Note: the PDK is modified. The flow below ran on IHP SG13G2 with a modified .lib file, in which the cells' delays, pin capacitances and power were randomly rescaled. The results are therefore not those of the original IHP SG13G2. The other PDK files (.lef, .gds, wire RC) are unchanged.

**src/rtl/cache_ctrl.sv**
```systemverilog
// cache_ctrl: sequencer between a CPU, a direct-mapped line cache and a
// word-wide main memory. Reads hit in the cache or fill a whole line from
// memory and look up again. Writes go straight through to memory. A write
// that hits refetches its line so the cache never holds stale data.
// Saturating hit/miss counters are kept for statistics.
module cache_ctrl #(
    parameter int ADDR_W = 15,
    parameter int WORD_W = 32,
    parameter int CNT_W  = 16
) (
    input  logic                clk,
    input  logic                rst,
    input  logic                cpu_rd,
    input  logic                cpu_wr,
    input  logic [ADDR_W-1:0]   cpu_addr,
    input  logic [WORD_W-1:0]   cpu_wdata,
    output logic [WORD_W-1:0]   cpu_rdata,
    output logic                cpu_done,
    input  logic                cache_hit,
    input  logic [WORD_W-1:0]   cache_rdata,
    output logic                cache_re,
    output logic                cache_we,
    output logic [ADDR_W-1:0]   cache_addr,
    output logic [4*WORD_W-1:0] cache_line,
    output logic                mem_re,
    output logic                mem_we,
    output logic [ADDR_W-1:0]   mem_addr,
    output logic [WORD_W-1:0]   mem_wdata,
    input  logic [WORD_W-1:0]   mem_rdata,
    input  logic                mem_ready,
    output logic [CNT_W-1:0]    hit_cnt,
    output logic [CNT_W-1:0]    miss_cnt
);

    typedef enum logic [2:0] {
        IDLE,
        LOOKUP,
        MEM_WR,
        FILL,
        LINE_WR,
        DONE
    } state_e;

    state_e              state_q, state_d;
    logic [ADDR_W-1:0]   addr_q, addr_d;
    logic [WORD_W-1:0]   wdata_q, wdata_d;
    logic [WORD_W-1:0]   rdata_q, rdata_d;
    logic                isWr_q, isWr_d;
    logic [1:0]          k_q, k_d;
    logic [4*WORD_W-1:0] line_q, line_d;
    logic [CNT_W-1:0]    hitCnt_q, hitCnt_d;
    logic [CNT_W-1:0]    missCnt_q, missCnt_d;
    logic                wrHit_q, wrHit_d;
    logic                wrHitVld_q, wrHitVld_d;
    logic                wrHitNow;

    // Counters stick at all-ones instead of wrapping back to zero.
    function automatic logic [CNT_W-1:0] satInc(input logic [CNT_W-1:0] v);
        return (&v) ? v : v + CNT_W'(1);
    endfunction

    assign cache_addr = addr_q;
    assign cache_line = line_q;
    assign hit_cnt    = hitCnt_q;
    assign miss_cnt   = missCnt_q;

    // Next-state and output decode; the write-hit flag is frozen on the first MEM_WR cycle.
    always_comb begin
        state_d    = state_q;
        addr_d     = addr_q;
        wdata_d    = wdata_q;
        rdata_d    = rdata_q;
        isWr_d     = isWr_q;
        k_d        = k_q;
        line_d     = line_q;
        hitCnt_d   = hitCnt_q;
        missCnt_d  = missCnt_q;
        wrHit_d    = wrHit_q;
        wrHitVld_d = wrHitVld_q;
        cpu_rdata  = '0;
        cpu_done   = 1'b0;
        cache_re   = 1'b0;
        cache_we   = 1'b0;
        mem_re     = 1'b0;
        mem_we     = 1'b0;
        mem_addr   = '0;
        mem_wdata  = '0;
        wrHitNow   = wrHitVld_q ? wrHit_q : cache_hit;

        case (state_q)
            IDLE: begin
                if (cpu_wr || cpu_rd) begin
                    addr_d     = cpu_addr;
                    wdata_d    = cpu_wdata;
                    isWr_d     = cpu_wr;
                    rdata_d    = '0;
                    wrHitVld_d = 1'b0;
                    state_d    = cpu_wr ? MEM_WR : LOOKUP;
                end
            end
            LOOKUP: begin
                cache_re = 1'b1;
                if (cache_hit) begin
                    rdata_d  = cache_rdata;
                    hitCnt_d = satInc(hitCnt_q);
                    state_d  = DONE;
                end else begin
                    missCnt_d = satInc(missCnt_q);
                    k_d       = 2'd0;
                    state_d   = FILL;
                end
            end
            MEM_WR: begin
                mem_we    = 1'b1;
                mem_addr  = addr_q;
                mem_wdata = wdata_q;
                if (!wrHitVld_q) begin
                    wrHit_d    = cache_hit;
                    wrHitVld_d = 1'b1;
                end
                if (mem_ready) begin
                    if (wrHitNow) begin
                        hitCnt_d = satInc(hitCnt_q);
                        k_d      = 2'd0;
                        state_d  = FILL;
                    end else begin
                        missCnt_d = satInc(missCnt_q);
                        state_d   = DONE;
                    end
                end
            end
            FILL: begin
                mem_re   = 1'b1;
                mem_addr = {addr_q[ADDR_W-1:2], k_q};
                if (mem_ready) begin
                    for (int w = 0; w < 4; w++) begin
                        if (k_q == 2'(w)) begin
                            line_d[w*WORD_W +: WORD_W] = mem_rdata;
                        end
                    end
                    if (k_q == 2'd3) begin
                        state_d = LINE_WR;
                    end else begin
                        k_d = k_q + 2'd1;
                    end
                end
            end
            LINE_WR: begin
                cache_we = 1'b1;
                state_d  = isWr_q ? DONE : LOOKUP;
            end
            DONE: begin
                cpu_done  = 1'b1;
                cpu_rdata = rdata_q;
                state_d   = IDLE;
            end
            default: begin
                state_d = IDLE;
            end
        endcase
    end

    // State and datapath registers; reset aborts any access in flight.
    always_ff @(posedge clk or posedge rst) begin
        if (rst) begin
            state_q    <= IDLE;
            addr_q     <= '0;
            wdata_q    <= '0;
            rdata_q    <= '0;
            isWr_q     <= 1'b0;
            k_q        <= 2'd0;
            line_q     <= '0;
            hitCnt_q   <= '0;
            missCnt_q  <= '0;
            wrHit_q    <= 1'b0;
            wrHitVld_q <= 1'b0;
        end else begin
            state_q    <= state_d;
            addr_q     <= addr_d;
            wdata_q    <= wdata_d;
            rdata_q    <= rdata_d;
            isWr_q     <= isWr_d;
            k_q        <= k_d;
            line_q     <= line_d;
            hitCnt_q   <= hitCnt_d;
            missCnt_q  <= missCnt_d;
            wrHit_q    <= wrHit_d;
            wrHitVld_q <= wrHitVld_d;
        end
    end

endmodule

```
**config.mk**
```make
export PLATFORM = ihp-sg13g2
export DESIGN_NAME = cache_ctrl
export DESIGN_NICKNAME = d
export VERILOG_FILES = /design/src/rtl/cache_ctrl.sv
export SDC_FILE = /design/constraint.sdc
export NUM_CORES = 1
export LEC_CHECK = 0
export ABC_AREA = 1
export ABC_CLOCK_PERIOD_IN_PS = 17900
export BUFFER_PORTS_ARGS = -buffer_cell sg13g2_buf_2
export CAP_MARGIN = 20
export CORE_ASPECT_RATIO = 0.9
export CORE_MARGIN = 20
export CORE_UTILIZATION = 45
export DETAILED_ROUTE_END_ITERATION = 10
export GPL_ROUTABILITY_DRIVEN = 0
export HOLD_SLACK_MARGIN = 0.06
export LIB_FILES = /design/modified/sg13g2_stdcell_typ_1p20V_25C.lib
export PLACE_DENSITY = 0.75
export SETUP_SLACK_MARGIN = 0.2
export SKIP_LAST_GASP = 1
export SLEW_MARGIN = 20
export SYNTH_ARGS = -nofsm -noshare
export SYNTH_HDL_FRONTEND = slang
export SYNTH_SLANG_ARGS = --single-unit
```
**constraint.sdc**
```tcl
create_clock -name clk -period 17.9 [get_ports clk]
set_input_delay 5.37 -clock clk [delete_from_list [all_inputs] [get_ports clk]]
set_output_delay 5.37 -clock clk [all_outputs]
set_load 0.02 [all_outputs]
```
**ihp-sg13g2_excerpts/config.mk**
```make
# From ihp-sg13g2/config.mk (excerpt)
# The design's config.mk overrides what is set with ?=.
export DONT_USE_CELLS += \
sg13g2_lgcp_1 \
sg13g2_sighold \
sg13g2_slgcp_1 \
sg13g2_dfrbp_2
export MIN_ROUTING_LAYER    ?= Metal2
export MAX_ROUTING_LAYER    ?= Metal5
```
**ihp-sg13g2_excerpts/tech.lef**
```lef
# From ihp-sg13g2/lef/sg13g2_tech.lef (excerpt)
LAYER Metal2
  TYPE ROUTING ;
  DIRECTION VERTICAL ;
  PITCH 0.48 ;
  WIDTH 0.20 ;
END Metal2
LAYER Metal3
  TYPE ROUTING ;
  DIRECTION HORIZONTAL ;
  PITCH 0.42 ;
  WIDTH 0.20 ;
END Metal3
LAYER Metal4
  TYPE ROUTING ;
  DIRECTION VERTICAL ;
  PITCH 0.48 ;
  WIDTH 0.20 ;
END Metal4
LAYER Metal5
  TYPE ROUTING ;
  DIRECTION HORIZONTAL ;
  PITCH 0.42 ;
  WIDTH 0.20 ;
END Metal5
# From ihp-sg13g2/lef/sg13g2_stdcell.lef (excerpt)
SITE CoreSite
  CLASS CORE ;
  SIZE 0.48 BY 3.78 ;
END CoreSite
```
**ihp-sg13g2_excerpts/setRC.tcl**
```tcl
# From ihp-sg13g2/setRC.tcl (excerpt)
# Resistance in kohm and capacitance in pF, per um of wire. Final timing uses extracted values instead.
set_layer_rc -layer Metal2 -resistance 2.53519E-03 -capacitance 1.69121E-04
set_layer_rc -layer Metal3 -resistance 1.54329E-03 -capacitance 1.82832E-04
set_layer_rc -layer Metal4 -resistance 6.31424E-04 -capacitance 1.66454E-04
set_layer_rc -layer Metal5 -resistance 6.84051E-04 -capacitance 8.57431E-05
set_wire_rc -signal -resistance 2.07259E-03 -capacitance 1.73072E-04
set_wire_rc -clock -resistance 2.48603E-03 -capacitance 1.44812E-04
```
**ihp-sg13g2_excerpts/modified/cells.lib**
```liberty
/* Modified .lib (not the original IHP SG13G2 values) */
/* Excerpt of the modified library that the flow read. It holds, for a selection of cell families,
   the type with the most instances after synthesis of run 1. Some cells of the worst setup path
   after synthesis of run 1 are included. Some of that path's arcs have their delay table, with only
   the index points near the path's slews and loads. The other tables are samples, cut to their
   first index points. Other cells, attributes and tables are omitted. */
/* /design/modified/sg13g2_stdcell_typ_1p20V_25C.lib (modified) */
library (sg13g2_stdcell_typ_1p20V_25C) {
  delay_model : table_lookup;
  capacitive_load_unit (1,pf);
  leakage_power_unit : "1pW";
  time_unit : "1ns";
  voltage_unit : "1V";
  input_threshold_pct_fall : 50;
  input_threshold_pct_rise : 50;
  nom_voltage : 1.2;
  output_threshold_pct_fall : 50;
  output_threshold_pct_rise : 50;
  slew_lower_threshold_pct_fall : 20;
  slew_lower_threshold_pct_rise : 20;
  slew_upper_threshold_pct_fall : 80;
  slew_upper_threshold_pct_rise : 80;
  power_lut_template (POWER_7x7ds1) {
    variable_1 : input_transition_time;
    variable_2 : total_output_net_capacitance;
  }
  lu_table_template (TIMING_DELAY_7x7ds1) {
    variable_1 : input_net_transition;
    variable_2 : total_output_net_capacitance;
  }
  power_lut_template (passive_POWER_7x1ds1) {
    variable_1 : input_transition_time;
  }
  cell (sg13g2_a21oi_1) {
    area : 9.072;
    cell_leakage_power : 122.49;
    pin (Y) {
      direction : "output";
      function : "!((A1*A2)+B1)";
      timing () {
        related_pin : "A1";
        timing_sense : negative_unate;
        timing_type : combinational;
        cell_rise (TIMING_DELAY_7x7ds1) {
          index_1 ("0.0186, 0.0966, 0.174");
          index_2 ("0.001, 0.0234");
          values ( \
            "0.0375282, 0.142962", \
            "0.0581182, 0.16893", \
            "0.0693893, 0.190762" \
          );
        }
      }
    }
    pin (A1) {
      direction : "input";
      capacitance : 0.00244128;
    }
    pin (A2) {
      direction : "input";
      capacitance : 0.00247009;
    }
    pin (B1) {
      direction : "input";
      capacitance : 0.00233141;
    }
  }
  cell (sg13g2_buf_1) {
    area : 7.2576;
    pin (X) {
      direction : "output";
      function : "A";
      timing () {
        related_pin : "A";
        timing_sense : positive_unate;
        timing_type : combinational;
        cell_fall (TIMING_DELAY_7x7ds1) {
          index_1 ("0.0186, 0.0966, 0.174, 0.3294");
          index_2 ("0.0234, 0.039, 0.0648");
          values ( \
            "0.116522, 0.154196, 0.216181", \
            "0.153507, 0.191252, 0.253287", \
            "0.176541, 0.214404, 0.276604", \
            "0.210156, 0.247916, 0.310186" \
          );
        }
      }
    }
    pin (A) {
      direction : "input";
      capacitance : 0.0028066;
    }
  }
  cell (sg13g2_buf_2) {
    area : 9.072;
    cell_leakage_power : 283.21;
    pin (X) {
      direction : "output";
      function : "A";
    }
    pin (A) {
      direction : "input";
      capacitance : 0.00324788;
    }
  }
  cell (sg13g2_dfrbpq_1) {
    area : 48.9888;
    cell_leakage_power : 561.568;
    pin (Q) {
      direction : "output";
      function : "IQ";
      timing () {
        related_pin : "CLK";
        timing_sense : non_unate;
        timing_type : rising_edge;
        cell_rise (TIMING_DELAY_7x7ds1) {
          index_1 ("0.0186, 0.0966, 0.174");
          index_2 ("0.001, 0.0234");
          values ( \
            "0.173506, 0.245927", \
            "0.21521, 0.288269", \
            "0.243703, 0.316628" \
          );
        }
      }
    }
    pin (CLK) {
      direction : "input";
      capacitance : 0.00282507;
      internal_power () {
        rise_power (passive_POWER_7x1ds1) {
          index_1 ("0.0186, 0.0966, 0.174");
          values ( \
            "0.0102735, 0.00991427, 0.00993882" \
          );
        }
      }
    }
    pin (D) {
      direction : "input";
      capacitance : 0.00144801;
    }
    pin (RESET_B) {
      direction : "input";
      capacitance : 0.00518839;
    }
    ff (IQ,IQN) {
      clear : "RESET_B'";
      clocked_on : "CLK";
      next_state : "D";
    }
  }
  cell (sg13g2_inv_1) {
    area : 5.4432;
    cell_leakage_power : 57.9629;
    pin (Y) {
      direction : "output";
      function : "!(A)";
      timing () {
        related_pin : "A";
        timing_sense : negative_unate;
        timing_type : combinational;
        cell_fall (TIMING_DELAY_7x7ds1) {
          index_1 ("0.0966, 0.174, 0.3294");
          index_2 ("0.001, 0.0234");
          values ( \
            "0.0365095, 0.108422", \
            "0.0463743, 0.139743", \
            "0.0588507, 0.186613" \
          );
        }
      }
    }
    pin (A) {
      direction : "input";
      capacitance : 0.00329757;
    }
  }
  cell (sg13g2_inv_2) {
    area : 7.2576;
    pin (Y) {
      direction : "output";
      function : "!(A)";
      timing () {
        related_pin : "A";
        timing_sense : negative_unate;
        timing_type : combinational;
        cell_fall (TIMING_DELAY_7x7ds1) {
          index_1 ("0.0186, 0.0966");
          index_2 ("0.001, 0.0468, 0.078");
          values ( \
            "0.0159186, 0.0659335, 0.0976635", \
            "0.0314807, 0.107869, 0.142637" \
          );
        }
      }
    }
    pin (A) {
      direction : "input";
      capacitance : 0.00652611;
    }
  }
  cell (sg13g2_mux2_1) {
    area : 18.144;
    cell_leakage_power : 209.388;
    pin (X) {
      direction : "output";
      function : "(!S*A0)+(S*A1)";
      timing () {
        related_pin : "A0";
        timing_sense : positive_unate;
        timing_type : combinational;
        cell_rise (TIMING_DELAY_7x7ds1) {
          index_1 ("0.0186, 0.0966, 0.174");
          index_2 ("0.001, 0.0234, 0.039");
          values ( \
            "0.0676534, 0.128128, 0.16614", \
            "0.0980647, 0.158824, 0.196918", \
            "0.118759, 0.180283, 0.2185" \
          );
        }
      }
    }
    pin (A0) {
      direction : "input";
      capacitance : 0.00308641;
    }
    pin (A1) {
      direction : "input";
      capacitance : 0.00320192;
    }
    pin (S) {
      direction : "input";
      capacitance : 0.00560584;
    }
  }
  cell (sg13g2_nand2_1) {
    area : 7.2576;
    cell_leakage_power : 70.6837;
    pin (Y) {
      direction : "output";
      function : "!(A*B)";
      timing () {
        related_pin : "A";
        timing_sense : negative_unate;
        timing_type : combinational;
        cell_rise (TIMING_DELAY_7x7ds1) {
          index_1 ("0.0186, 0.0966, 0.174");
          index_2 ("0.001, 0.0234");
          values ( \
            "0.0184016, 0.0703568", \
            "0.0354015, 0.104906", \
            "0.0438852, 0.132279" \
          );
        }
      }
      internal_power () {
        related_pin : "B";
        rise_power (POWER_7x7ds1) {
          index_1 ("0.0186, 0.0966, 0.174");
          index_2 ("0.001, 0.0234");
          values ( \
            "0.0013427, 0.00144426", \
            "0.0012377, 0.00135056", \
            "0.00131778, 0.00130811" \
          );
        }
      }
    }
    pin (A) {
      direction : "input";
      capacitance : 0.00343426;
    }
    pin (B) {
      direction : "input";
      capacitance : 0.00354396;
    }
  }
  cell (sg13g2_nor2b_1) {
    area : 9.072;
    cell_leakage_power : 112.022;
    pin (Y) {
      direction : "output";
      function : "!(A+!B_N)";
      timing () {
        related_pin : "A";
        timing_sense : negative_unate;
        timing_type : combinational;
        cell_rise (TIMING_DELAY_7x7ds1) {
          index_1 ("0.0966, 0.174, 0.3294");
          index_2 ("0.001, 0.0234");
          values ( \
            "0.057089, 0.199293", \
            "0.069204, 0.232066", \
            "0.0857281, 0.28909" \
          );
        }
      }
    }
    pin (A) {
      direction : "input";
      capacitance : 0.00315736;
    }
    pin (B_N) {
      direction : "input";
      capacitance : 0.0024472;
    }
  }
  cell (sg13g2_nor3_1) {
    area : 9.072;
    pin (Y) {
      direction : "output";
      function : "!(A+B+C)";
      timing () {
        related_pin : "C";
        timing_sense : negative_unate;
        timing_type : combinational;
        cell_rise (TIMING_DELAY_7x7ds1) {
          index_1 ("0.0186, 0.0966");
          index_2 ("0.001, 0.0234");
          values ( \
            "0.0538706, 0.250785", \
            "0.0783294, 0.279614" \
          );
        }
      }
    }
    pin (A) {
      direction : "input";
      capacitance : 0.00325186;
    }
    pin (B) {
      direction : "input";
      capacitance : 0.00326404;
    }
    pin (C) {
      direction : "input";
      capacitance : 0.00313066;
    }
  }
  cell (sg13g2_o21ai_1) {
    area : 9.072;
    cell_leakage_power : 107.644;
    pin (Y) {
      direction : "output";
      function : "!((A1+A2)*B1)";
      timing () {
        related_pin : "A1";
        timing_sense : negative_unate;
        timing_type : combinational;
        cell_rise (TIMING_DELAY_7x7ds1) {
          index_1 ("0.0186, 0.0966");
          index_2 ("0.001, 0.0234, 0.039");
          values ( \
            "0.0655047, 0.219154, 0.324364", \
            "0.0934413, 0.250911, 0.356399" \
          );
        }
      }
      internal_power () {
        related_pin : "B1";
        rise_power (POWER_7x7ds1) {
          index_1 ("0.0186, 0.0966");
          index_2 ("0.001, 0.0234, 0.039");
          values ( \
            "0.00186423, 0.00242956, 0.00242117", \
            "0.00169541, 0.00216974, 0.00221264" \
          );
        }
      }
    }
    pin (A1) {
      direction : "input";
      capacitance : 0.00273096;
    }
    pin (A2) {
      direction : "input";
      capacitance : 0.00270589;
    }
    pin (B1) {
      direction : "input";
      capacitance : 0.0025998;
    }
  }
  cell (sg13g2_xnor2_1) {
    area : 14.5152;
    cell_leakage_power : 194.767;
    pin (Y) {
      direction : "output";
      function : "!(A^B)";
      timing () {
        related_pin : "A";
        timing_sense : non_unate;
        timing_type : combinational;
        cell_rise (TIMING_DELAY_7x7ds1) {
          index_1 ("0.0186, 0.0966");
          index_2 ("0.001, 0.0234, 0.039");
          values ( \
            "0.0429729, 0.147268, 0.218314", \
            "0.0647309, 0.172681, 0.244014" \
          );
        }
      }
    }
    pin (A) {
      direction : "input";
      capacitance : 0.00500339;
    }
    pin (B) {
      direction : "input";
      capacitance : 0.0045286;
    }
  }
}
```
(results with the modified .lib)
== Word-level counts from Yosys, hierarchy flattened ==
Index checks and enable logic that the tools add are counted.

* Multipliers: 0
* Divide/modulo/power cells: 0
* Order comparisons: 0
* Bitwise operators: 0
* Shift-type cells: 0
* Multiplexer cells: 39
* Reduce and logical (&&, ||, !) cells: 20
* Eq/ne operators: 17
* $add $sub $neg: 3

{| class="wikitable"
|+ Operators by type and width
! cell !! count
|-
| 16-bit 2-to-1 mux || 8
|-
| 32-bit 2-to-1 mux || 4
|-
| 16-bit one-hot mux with 2 select lines || 2
|-
| 32-bit one-hot mux with 2 select lines || 1
|-
| 16-bit by 1-bit adder with 16-bit output, second input constant || 2
|-
| 16-bit AND reduction || 2
|-
| 15-bit one-hot mux with 2 select lines || 1
|-
| 3-bit 2-to-1 mux || 7
|-
| 2-bit inequality test, second input constant || 9
|-
| 3-bit one-hot mux with 5 select lines || 1
|-
| 3-bit AND reduction || 5
|-
| 2-bit 2-to-1 mux || 6
|-
| 4-bit AND reduction || 3
|-
| 1-bit 2-to-1 mux || 7
|-
| 3-bit by 2-bit == test with 1-bit output, second input constant || 2
|-
| 3-bit == test, second input constant || 2
|-
| 2-bit one-hot mux with 3 select lines || 1
|-
| 6-bit AND reduction || 1
|-
| 2-bit nonzero test || 3
|-
| 2-bit == test, second input constant || 2
|-
| 2-bit AND reduction || 2
|-
| 3-bit by 1-bit == test with 1-bit output, second input constant || 1
|-
| 3-bit logical NOT || 1
|-
| 3-bit nonzero test || 1
|-
| other kinds (5) || 5
|}

* RAM bits: 0
* Bits in latches: 0
* Flip-flop bits (word level): 247
* Memories kept: 0
* Output and inout port bits: 259
* Bits of input ports: 117
* ROM bits: 0

== Logic depth before layout (Yosys ltp) ==
Gate-level depths: netlist of run 1.

* Depth after elaboration: 5
* Mapped depth: 14
* Depth with buffers taken out: 12

== Worst setup path after synthesis of run 1 ==
Ideal clock, no wire load.

* Path kind: register -> output
* From: register state_q[0]
* To: output port cpu_rdata[10]
* Buffers on the path: 1
* Cell stages (with the launch flop): 6
* Arrival time: 1.009 ns
* Setup slack: 11.521 ns
* Cells stage by stage: dfrbpq_1 -> inv_2 -> nor3_1 -> inv_1 -> buf_1 -> nor2b_1

* Cells in the longest elaborated chain, start to end: 2

{| class="wikitable"
|+ RTL lines
! element !! RTL line !! text
|-
| start: declaration || 44 || <nowiki>state_e state_q, state_d;</nowiki>
|-
| start signal: assignment || 178 || <nowiki>state_q <= state_d;</nowiki>
|-
| 3-bit == test || 90 || <nowiki>case (state_q)</nowiki>
|-
| 32-bit 2-to-1 mux || 90 ||
|-
| end: declaration || 17 || <nowiki>output logic [WORD_W-1:0] cpu_rdata,</nowiki>
|}

Every way passes these cells.

== Final worst setup path of run 1 ==
* From: register state_q[0]
* To: output port mem_wdata[15]

* Cells in the longest elaborated chain, start to end: 2

{| class="wikitable"
|+ RTL lines
! element !! RTL line !! text
|-
| 3-bit by 2-bit == test with 1-bit output || 90 ||
|-
| 32-bit 2-to-1 mux || 90 ||
|-
| end: declaration || 28 || <nowiki>output logic [WORD_W-1:0] mem_wdata,</nowiki>
|}

Every way passes these cells.

== Use of the excerpt's cells after synthesis of run 1 ==
{| class="wikitable"
|+ Cells by type
! cell !! count !! area (um^2)
|-
| dfrbpq_1 || 247 || 12100.2
|-
| nand2_1 || 230 || 1669.2
|-
| o21ai_1 || 166 || 1506.0
|-
| inv_1 || 95 || 517.1
|-
| nor2b_1 || 76 || 689.5
|-
| mux2_1 || 44 || 798.3
|-
| buf_2 || 24 || 217.7
|-
| buf_1 || 20 || 145.2
|-
| xnor2_1 || 16 || 232.2
|-
| a21oi_1 || 11 || 99.8
|-
| nor3_1 || 6 || 54.4
|-
| inv_2 || 2 || 14.5
|-
| types not in the excerpt (18) || 116 || 1415.2
|-
| total || 1053 || 19459.4
|}

== Slew, load and delay along the worst setup path after synthesis of run 1 ==
Ideal clock, no wire load.

* Path kind: register -> output
* Clock arrival at the launching flip-flop: 0.0000 ns

{| class="wikitable"
|+ Arc by arc
! cell !! arc !! transitions !! input slew (ns) !! load (pF) !! cell delay (ns)
|-
| dfrbpq_1 || CLK -> Q || rise -> rise || 0.0000 || 0.0173 || 0.2160
|-
| inv_2 || A -> Y || rise -> fall || 0.0883 || 0.0132 || 0.0494
|-
| nor3_1 || C -> Y || fall -> rise || 0.0349 || 0.0234 || 0.2564
|-
| inv_1 || A -> Y || rise -> fall || 0.3166 || 0.0145 || 0.1329
|-
| buf_1 || A -> X || fall -> fall || 0.0975 || 0.0308 || 0.1716
|-
| nor2b_1 || A -> Y || fall -> rise || 0.1104 || 0.0200 || 0.1830
|}

* Arrival time: 1.0094 ns
* Data required time: 12.5300 ns
* Setup slack: 11.5206 ns

(results with the modified .lib)
==> summary.md, run 1 <==
| Metric | Value |
|---|---|
| Number of pins exceeding their max-slew limit in the final report | `0` |
| Layout fillers | `around 2,100` |
| Count of buffers inserted at the top-level ports | `375` |
| Cell mode on critical path | `sg13g2_buf_1` |
| Grt ovf | `0` |
| Buffers from clock root to sink, at most | `3` |
| Vias in the first global route | `8,985` |
| DR vias | `8,557` |
| Cell taking the most area after synthesis | `sg13g2_dfrbpq_1` |
| Startpoint Class | `flop` |
| Count of instances resized after the clock tree is built | `0` |
| Worst skew pair latency | `roughly 0.34 ns` |
| Clock skew after layout | `0.0114 ns` |
| Pin count of the biggest net entering global routing | `9` |
| Antenna Cells | `0` |
| Worst-path cell with the longest stage delay | `sg13g2_dfrbpq_1` |
| Biggest fanout along the worst timing path | `8` |
| Hold buffers post-CTS | `0` |
| Max Freq | `0.141 GHz` |
| Hold WC Path Type | `flop to flop` |
| Initial core utilization | `46.1%` |
| Ranking of synthesized cells by area | `sg13g2_dfrbpq_1, sg13g2_nand2_1, sg13g2_o21ai_1, sg13g2_mux2_1, sg13g2_nor2b_1` |
| R2r startpoint | `state_q[1]` |
| Standard-cell rows | `51` |
| Post-synthesis sequential area ratio | `62.2%` |
| Critical path cell sequence | `inv_2, nand2_1, nor2_2, inv_2, buf_1, buf_1, buf_1, nor2b_1, buf_2` |
| Final non-filler cell area | `0.0247 mm2` |
| Peak per-stage delay on the critical path | `0.24 ns` |
| Area of the mapped netlist | `0.0195 mm2` |
| Slew at the pin closest to its max-slew limit | `0.310 ns` |
| Y dimension of the die | `237 um` |
| Total power | `2.03 mW` |
| Worst IR Drop VDD | `0.967 mV` |
| WL per Instance | `29.5 um` |
| Critical path startpoint | `state_q[0]` |
| Sum Neg Setup Slack | `0 ns` |
| Boundary pin count | `376` |
| Count of yosys warnings during synthesis | `1` |
| Setup repair after global routing missed its margin | `false` |
| Critical hold path startpoint | `cache_line[75]` |
| Count of maximum capacitance violations | `0` |
| Number of violations reported at the end of detailed-routing iteration 0 | `489` |
| Library cells used by synthesis | `30` |
| TritonCTS Sinks | `247` |
| Drt pass-1 iters | `4` |
| Run status | `finished, final reports clean` |
| Pins over their fanout limit | `0` |
| Number of H-tree levels | `3` |
| Antenna Nets Post-Route | `0` |
| Total leakage power | `1320 nW` |
| Number of antenna violations at the first check in global routing | `0` |
| Post-synth top area share | `62.2%` |
| Area after DPL | `approximately 0.023 mm2` |
| Number of setup violations in the final report | `0` |
| Detail Placement HPWL | `36,900 um` |
| First-pass GRT wire length | `66,700 um` |
| Post-CTS clock slew at the launch and capture registers of the worst setup and hold paths | `0.03 ns` |
| Fraction of final layout cells sized beyond drive strength 1 | `30.8%` |
| Horiz. Die Dim | `between 200 and 300 um` |
| CP Data Arrival Time | `around 1.7 ns` |
| Max transition margin | `between 80% and 90%` |
| Synthesized instance count | `1,053` |
| Register bit count reported by yosys | `247` |
| Final routed DRC violation total | `0` |
| Die Footprint | `around 0.062 mm2` |
| GRT Total Usage | `9.40%` |
| CTS tree | `done` |
| Total power per unit cell area | `82.4 mW/mm2` |
| Number of nets produced by synthesis | `1,170` |
| WP buf/inv | `6` |
| Via density | `5.62` |
| Kind of capture point of the worst setup path | `output port` |
| Tapcells inserted | `0` |
| Library cell used as clock root buffer | `sg13g2_buf_8` |
| Area grow syn2layout | `26.8%` |
| Count of final hold-check violations | `0` |
| Kind of cell with the highest combined delay on the critical path | `buffers and inverters` |
| Number of CTS-inserted buffers | `40` |
| Critical setup path kind | `flop to output port` |
| Nets | `approximately 1,600` |
| Post-Route WL | `between 40,000 and 50,000 um` |
| Final core utilization | `58.5%` |
| Setup Buffers After CTS | `0` |
| Period Utilization, post-route | `between 30 and 40%` |
| Placeable core area | `0.0422 mm2` |
| Crit path required time | `12.53 ns` |
| Average footprint of a synthesized cell | `18.5 um2` |
| Minimum clock period | `a little over 7 ns` |
## flip-flops by register name, summed over array words and instances (netlist names)
signal and flops:
hit_cnt 16, wrHitVld_q 1, miss_cnt 16, k_q 2
wdata_q 32, state_q 3, rdata_q 32, cache_addr 15
wrHit_q 1, isWr_q 1, cache_line 128
## cell type report
class                   count  area [um2]  share of cell area, %
flip-flops and latches    247       12100                   49.0
multi-input cells         653        6160                   25.0
repair buffers            482        4180                   16.9
clock buffers              42        1670                   6.77
inverters                  99         568                   2.30
## worst reg2reg max path: stages, from the launching register on
cell and delay (ns):
sg13g2_dfrbpq_1 0.24, sg13g2_inv_1 0.08, sg13g2_nor2_1 0.09, sg13g2_inv_1 0.16
sg13g2_nor2_1 0.26, sg13g2_inv_1 0.10, sg13g2_nor2_1 0.12, sg13g2_nand2_1 0.21
sg13g2_buf_1 0.21, sg13g2_buf_1 0.19, sg13g2_buf_1 0.18, sg13g2_buf_1 0.20
sg13g2_o21ai_1 0.11
## cells by family (layout without fill, tap and decap cells)
logic type	count (synthesis)	count (layout)	share of synthesized area [%]
muxes	44	44	4.10
and+or+nand+nor	397	397	16.8
buffers and inverters	153	623	6.14
AOI/OAI and AO/OA	184	184	8.72
DFF	247	247	62.2
xor gates and xnor gates	28	28	2.09
## Yosys cell counts (all sizes together)
cell	number
xnor2	16
o21ai	166
nor2b	83
a22oi	1
dfrbpq	247
nand3b	1
inv	99
nor3	7
xor2	12
nand4	6
a21oi	13
mux2	44
nand2b	4
nor2	25
a21o	4
nand2	267
nor4	1
nand3	3
buf	54
## per-stage QoR
step / hold slack, ns / setup WS [ns] / cells
2_1_floorplan: 0.277 / 8.31 / 1053
3_3_place_gp: 0.288 / 10.74 / 1481
3_5_place_dp: 0.293 / 10.71 / 1481
4_1_cts: 0.301 / 10.75 / 1523
5_1_grt: 0.313 / 10.57 / 1523
6_report: 0.302 / 10.80 / 1523
## layer usage
layer	vias to the layer above	part of all wire, %	GRT usage (%)	wire (um)
Metal1	4495	-	-	-
Metal2	3952	53	22.8	23800
Metal3	110	46	15.6	20600
Metal4	0	1.3	0.0579	598
Metal5	-	0	0	0
## report_power, final
| part | switching (mW) | total [mW] | internal (mW) |
|---|---|---|---|
| Sequential | 0.101 | 1.09 | 0.990 |
| Combinational | 0.348 | 0.546 | 0.198 |
| Clock | 0.169 | 0.395 | 0.225 |
## worst paths after layout
| path | endpoint | cells past startpoint | slack (ns) |
|---|---|---|---|
| worst min-delay path | cache_line[75] | 2 | 0.30 |
| worst max register to register | cache_line[38] | 12 | 15.61 |
| max in group asynchronous | wdata_q[17] | 8 | 11.09 |
| worst max-delay path | mem_wdata[15] | 9 | 10.80 |
| worst min register to register | cache_line[75] | 2 | 0.30 |
| min in group asynchronous | cache_line[85] | 2 | 5.30 |
## cells in the final DEF (no fill, tap or decap)
master,instances
sg13g2_a21o_1,4
sg13g2_a21oi_1,11
sg13g2_a21oi_2,2
sg13g2_a22oi_1,1
sg13g2_buf_1,108
sg13g2_buf_16,32
sg13g2_buf_2,375
sg13g2_buf_8,9
sg13g2_dfrbpq_1,247
sg13g2_inv_1,95
sg13g2_inv_2,2
sg13g2_inv_8,2
sg13g2_mux2_1,44
sg13g2_nand2_1,230
sg13g2_nand2_2,37
sg13g2_nand2b_1,4
sg13g2_nand3_1,3
sg13g2_nand3b_1,1
sg13g2_nand4_1,6
sg13g2_nor2_1,23
sg13g2_nor2_2,2
sg13g2_nor2b_1,76
sg13g2_nor2b_2,7
sg13g2_nor3_1,6
sg13g2_nor3_2,1
sg13g2_nor4_1,1
sg13g2_o21ai_1,166
sg13g2_xnor2_1,16
sg13g2_xor2_1,12
(Power assumes the default switching activity.)
==> inputs of run 2 (changes only) <==
- ABC_AREA: 1 -> 0
- ABC_CLOCK_PERIOD_IN_PS: 17900 -> 6910
- clock period: 17.9 -> 6.91 ns (I/O delays scaled with it)
(results with the modified .lib)
==> run 2 against run 1 <==
  * Critical path depth decreased by 2
  * Utilization increased by 0.45 points
  * Synthesized cell count decreased by 25%
  * Clock power increased to 2.6 times the previous value
  * Via count decreased by 15%
  * Clock-buffer cell count unchanged
  * Largest cell class unchanged
==> summary.md, run 2 <==
| Metric | Value |
|---|---|
| WL per Instance | `between 30 and 40 um` |
| Max transition margin | `just under 80%` |
| Top flip-flop cell by instance count after synthesis | `sg13g2_dfrbpq_1` |
| Y dimension of the die | `about 230 um` |
| CTS tree | `done` |
| Antenna Cells | `0` |
| Total instance count after detailed placement | `1,201` |
| Minimum clock period | `4.09 ns` |
| Worst IR Drop VDD | `1.79 mV` |
| Hold buffers post-CTS | `0` |
| Total leakage power | `1260 nW` |
| Routed Metal3 length | `23,300 um` |
| Area grow syn2layout | `27.2%` |
| Commonest non-fill, non-tap cell in the layout | `sg13g2_buf_2` |
| Cell mode on critical path | `sg13g2_buf_1` |
| TritonCTS Sinks | `247` |
| Number of CTS-inserted buffers | `40` |
| Capture instance of the worst register-to-register path | `cache_line[62]` |
| Part of the power in combinational logic | `26.7%` |
| R2r startpoint | `state_q[1]` |
| Pin count of the biggest net entering global routing | `9` |
| Max Freq | `0.244 GHz` |
| Clock skew after layout | `0.00886 ns` |
| Internal power summed over all cells | `3.73 mW` |
| Total power | `5.28 mW` |
| Detail Placement HPWL | `35,000 um` |
| Library cell used as clock root buffer | `sg13g2_buf_8` |
| Final routed DRC violation total | `0` |
| Hold WC Path Type | `flop to flop` |
| Post-synth top area share | `64.1%` |
| Cell taking the most area after synthesis | `sg13g2_dfrbpq_1` |
| Crit path required time | `slightly below 5 ns` |
| Worst-path cell with the longest stage delay | `sg13g2_nor3_1` |
| Cell with the most instances after synthesis | `sg13g2_dfrbpq_1` |
| Post-Route WL | `43,300 um` |
| Buffers from clock root to sink, at most | `3` |
| Leading cell types by count after synthesis | `sg13g2_dfrbpq_1, sg13g2_mux2_1, sg13g2_and2_1` |
| Pins over their fanout limit | `0` |
| Switching pwr | `1.55 mW` |
| Via density | `5.83` |
| Reg2Reg Setup Slack | `4.69 ns` |
| First-pass GRT wire length | `63,000 um` |
| Portion of total power attributed to the clock network | `19.3%` |
| Setup Buffers After CTS | `0` |
| Vias in the first global route | `8,042` |
| Number of H-tree levels | `3` |
| DR vias | `7,241` |
| WP buf/inv | `5` |
| Count of buffers inserted at the top-level ports | `375` |
| Slew at the pin closest to its max-slew limit | `0.563 ns` |
| CP Depth | `7` |
| Post-CTS clock slew at the launch and capture registers of the worst setup and hold paths | `0.03 ns` |
| Number of pins exceeding their max-slew limit in the final report | `0` |
| Sequential fraction of design power | `a little over half` |
| Tapcells inserted | `0` |
| GRT Total Usage | `9.26%` |
| Boundary pin count | `376` |
| Count of yosys warnings during synthesis | `1` |
| Kind of capture point of the worst setup path | `output port` |
| Count of maximum capacitance violations | `0` |
| Kind of cell with the highest combined delay on the critical path | `buffers and inverters` |
| Synthesized instance count | `slightly below 800` |
| Biggest fanout along the worst timing path | `8` |
| Library cells used by synthesis | `33` |
| Number of nets produced by synthesis | `909` |
| Number of setup violations in the final report | `0` |
| Routed length on Metal2 | `19,800 um` |
| Final Instance Count excl. Fillers | `1,243` |
| Critical path startpoint | `state_q[2]` |
| Average footprint of a synthesized cell | `23.8 um2` |
| Run status | `finished, final reports clean` |
| Placeable core area | `about 0.041 mm2` |
| Ranking of synthesized cells by area | `sg13g2_dfrbpq_1, sg13g2_mux2_1, sg13g2_and2_1, sg13g2_a22oi_1, sg13g2_xnor2_1` |
| Count of instances resized after the clock tree is built | `0` |
| Startpoint Class | `flop` |
| Capturing instance or port of the critical path | `cpu_rdata[23]` |
| Critical setup path kind | `flop to output port` |
| Sum Neg Setup Slack | `0 ns` |
| Peak per-stage delay on the critical path | `0.36 ns` |
| Total power per unit cell area | `220 mW/mm2` |
| R2R depth | `7` |
| Antenna Nets Post-Route | `0` |
| Horiz. Die Dim | `256 um` |
| Switching part of the total power | `29.4%` |
| Register bit count reported by yosys | `between 200 and 250` |
| Initial core utilization | `46.3%` |
| Die Footprint | `between 0.05 and 0.06 mm2` |
| Nets | `1,360` |
| Drt pass-1 iters | `4` |
| Setup repair after global routing missed its margin | `false` |
| Worst skew pair latency | `0.34 ns` |
| Number of antenna violations at the first check in global routing | `0` |
| Amount of wire on Metal4 after detailed routing | `274 um` |
| Count of final hold-check violations | `0` |
| Most frequent cells in the layout | `sg13g2_buf_2, sg13g2_dfrbpq_1, sg13g2_mux2_1` |
| Number of violations reported at the end of detailed-routing iteration 0 | `292` |
| Fraction of final layout cells sized beyond drive strength 1 | `34.0%` |
| CP Data Arrival Time | `2.02 ns` |
| Grt ovf | `0` |
| Standard-cell rows | `50` |
| Period Utilization, post-route | `59.2%` |
| Max reg flops | `128` |
| Post-synthesis sequential area ratio | `64.1%` |
| Area of the mapped netlist | `0.0189 mm2` |
| Critical path cell sequence | `inv_1, nor3_1, buf_1, buf_1, buf_1, and2_1, buf_2` |
==> run 2: cell count changes in the layout (fill, tap and decap cells not counted), sizes merged, moves of 23 or more <==
cell / before / now
a22oi: 1 / 37
and2: 0 / 85
buf: 524 / 501
inv: 99 / 44
mux2: 44 / 181
nand2: 267 / 24
nor2b: 83 / 6
o21ai: 166 / 12
==> run 2: area by class of cell <==
class                      instances  area (um2)
clock buffer                      42        1670
sequential                       247       12100
fill                            2034       16700
multi-input combinational        451        5980
timing repair buffer             459        4010
inverter                          44         241
==> run 2: metrics by stage <==
stage / area (um2) / worst slack, ns / utilization [%] / hold WS [ns]
after global placement: 22300 / 3.14 / 54.8 / 0.292
final: 24000 / 2.82 / 58.9 / 0.302
after floorplan: 18900 / 0.615 / - / 0.283
after global routing: 24000 / 2.61 / 58.9 / 0.318
after detailed placement: 22300 / 3.08 / 54.8 / 0.299
after CTS: 24000 / 2.78 / 58.9 / 0.306
==> run 2: how the worst min path moves through the flow <==
stage | to | start | cells past startpoint | slack (ns)
2_1_floorplan | isWr_q | isWr_q | 2 | 0.28
3_3_place_gp | miss_cnt[3] | miss_cnt[3] | 1 | 0.29
3_5_place_dp | rdata_q[6] | rdata_q[6] | 2 | 0.30
4_1_cts | miss_cnt[3] | miss_cnt[3] | 1 | 0.31
5_1_grt | miss_cnt[3] | miss_cnt[3] | 1 | 0.32
6_report | hit_cnt[8] | hit_cnt[8] | 1 | 0.30
==> run 2: logic make-up (layout without fill, tap and decap cells) <==
logic type | count (synthesis) | after routing | share of synthesized area, %
and+or+nand+nor | 187 | 187 | 9.26
buffers and inverters | 94 | 545 | 4.15
muxes | 181 | 181 | 17.4
xor gates and xnor gates | 23 | 23 | 1.77
AOI/OAI and AO/OA | 60 | 60 | 3.27
DFF | 247 | 247 | 64.1
==> run 2: metal layers <==
metal / GRT usage, % / up-vias / part of all wire (%)
Metal1: - / 3813 / -
Metal2: 19.7 / 3389 / 46
Metal3: 17.5 / 39 / 54
Metal4: 0 / 0 / 0.63
Metal5: 0 / - / 0
==> run 2: power by group through the flow <==
stage,logic [mW],clock network (mW),registers [mW]
2_1_floorplan,0.670,0,3.02
3_3_place_gp,1.40,0,2.86
3_5_place_dp,1.42,0,2.86
4_1_cts,1.43,1.03,2.85
5_1_grt,1.53,1.08,2.90
6_report,1.41,1.02,2.85
==> run 2: worst register-to-register path: cells and delay by family (launching register included) <==
kind | cells | stage delay [ns]
AND/OR/NAND/NOR | 3 | 0.82
buffers and inverters | 3 | 0.87
multiplexers | 1 | 0.19
flip-flops | 1 | 0.22
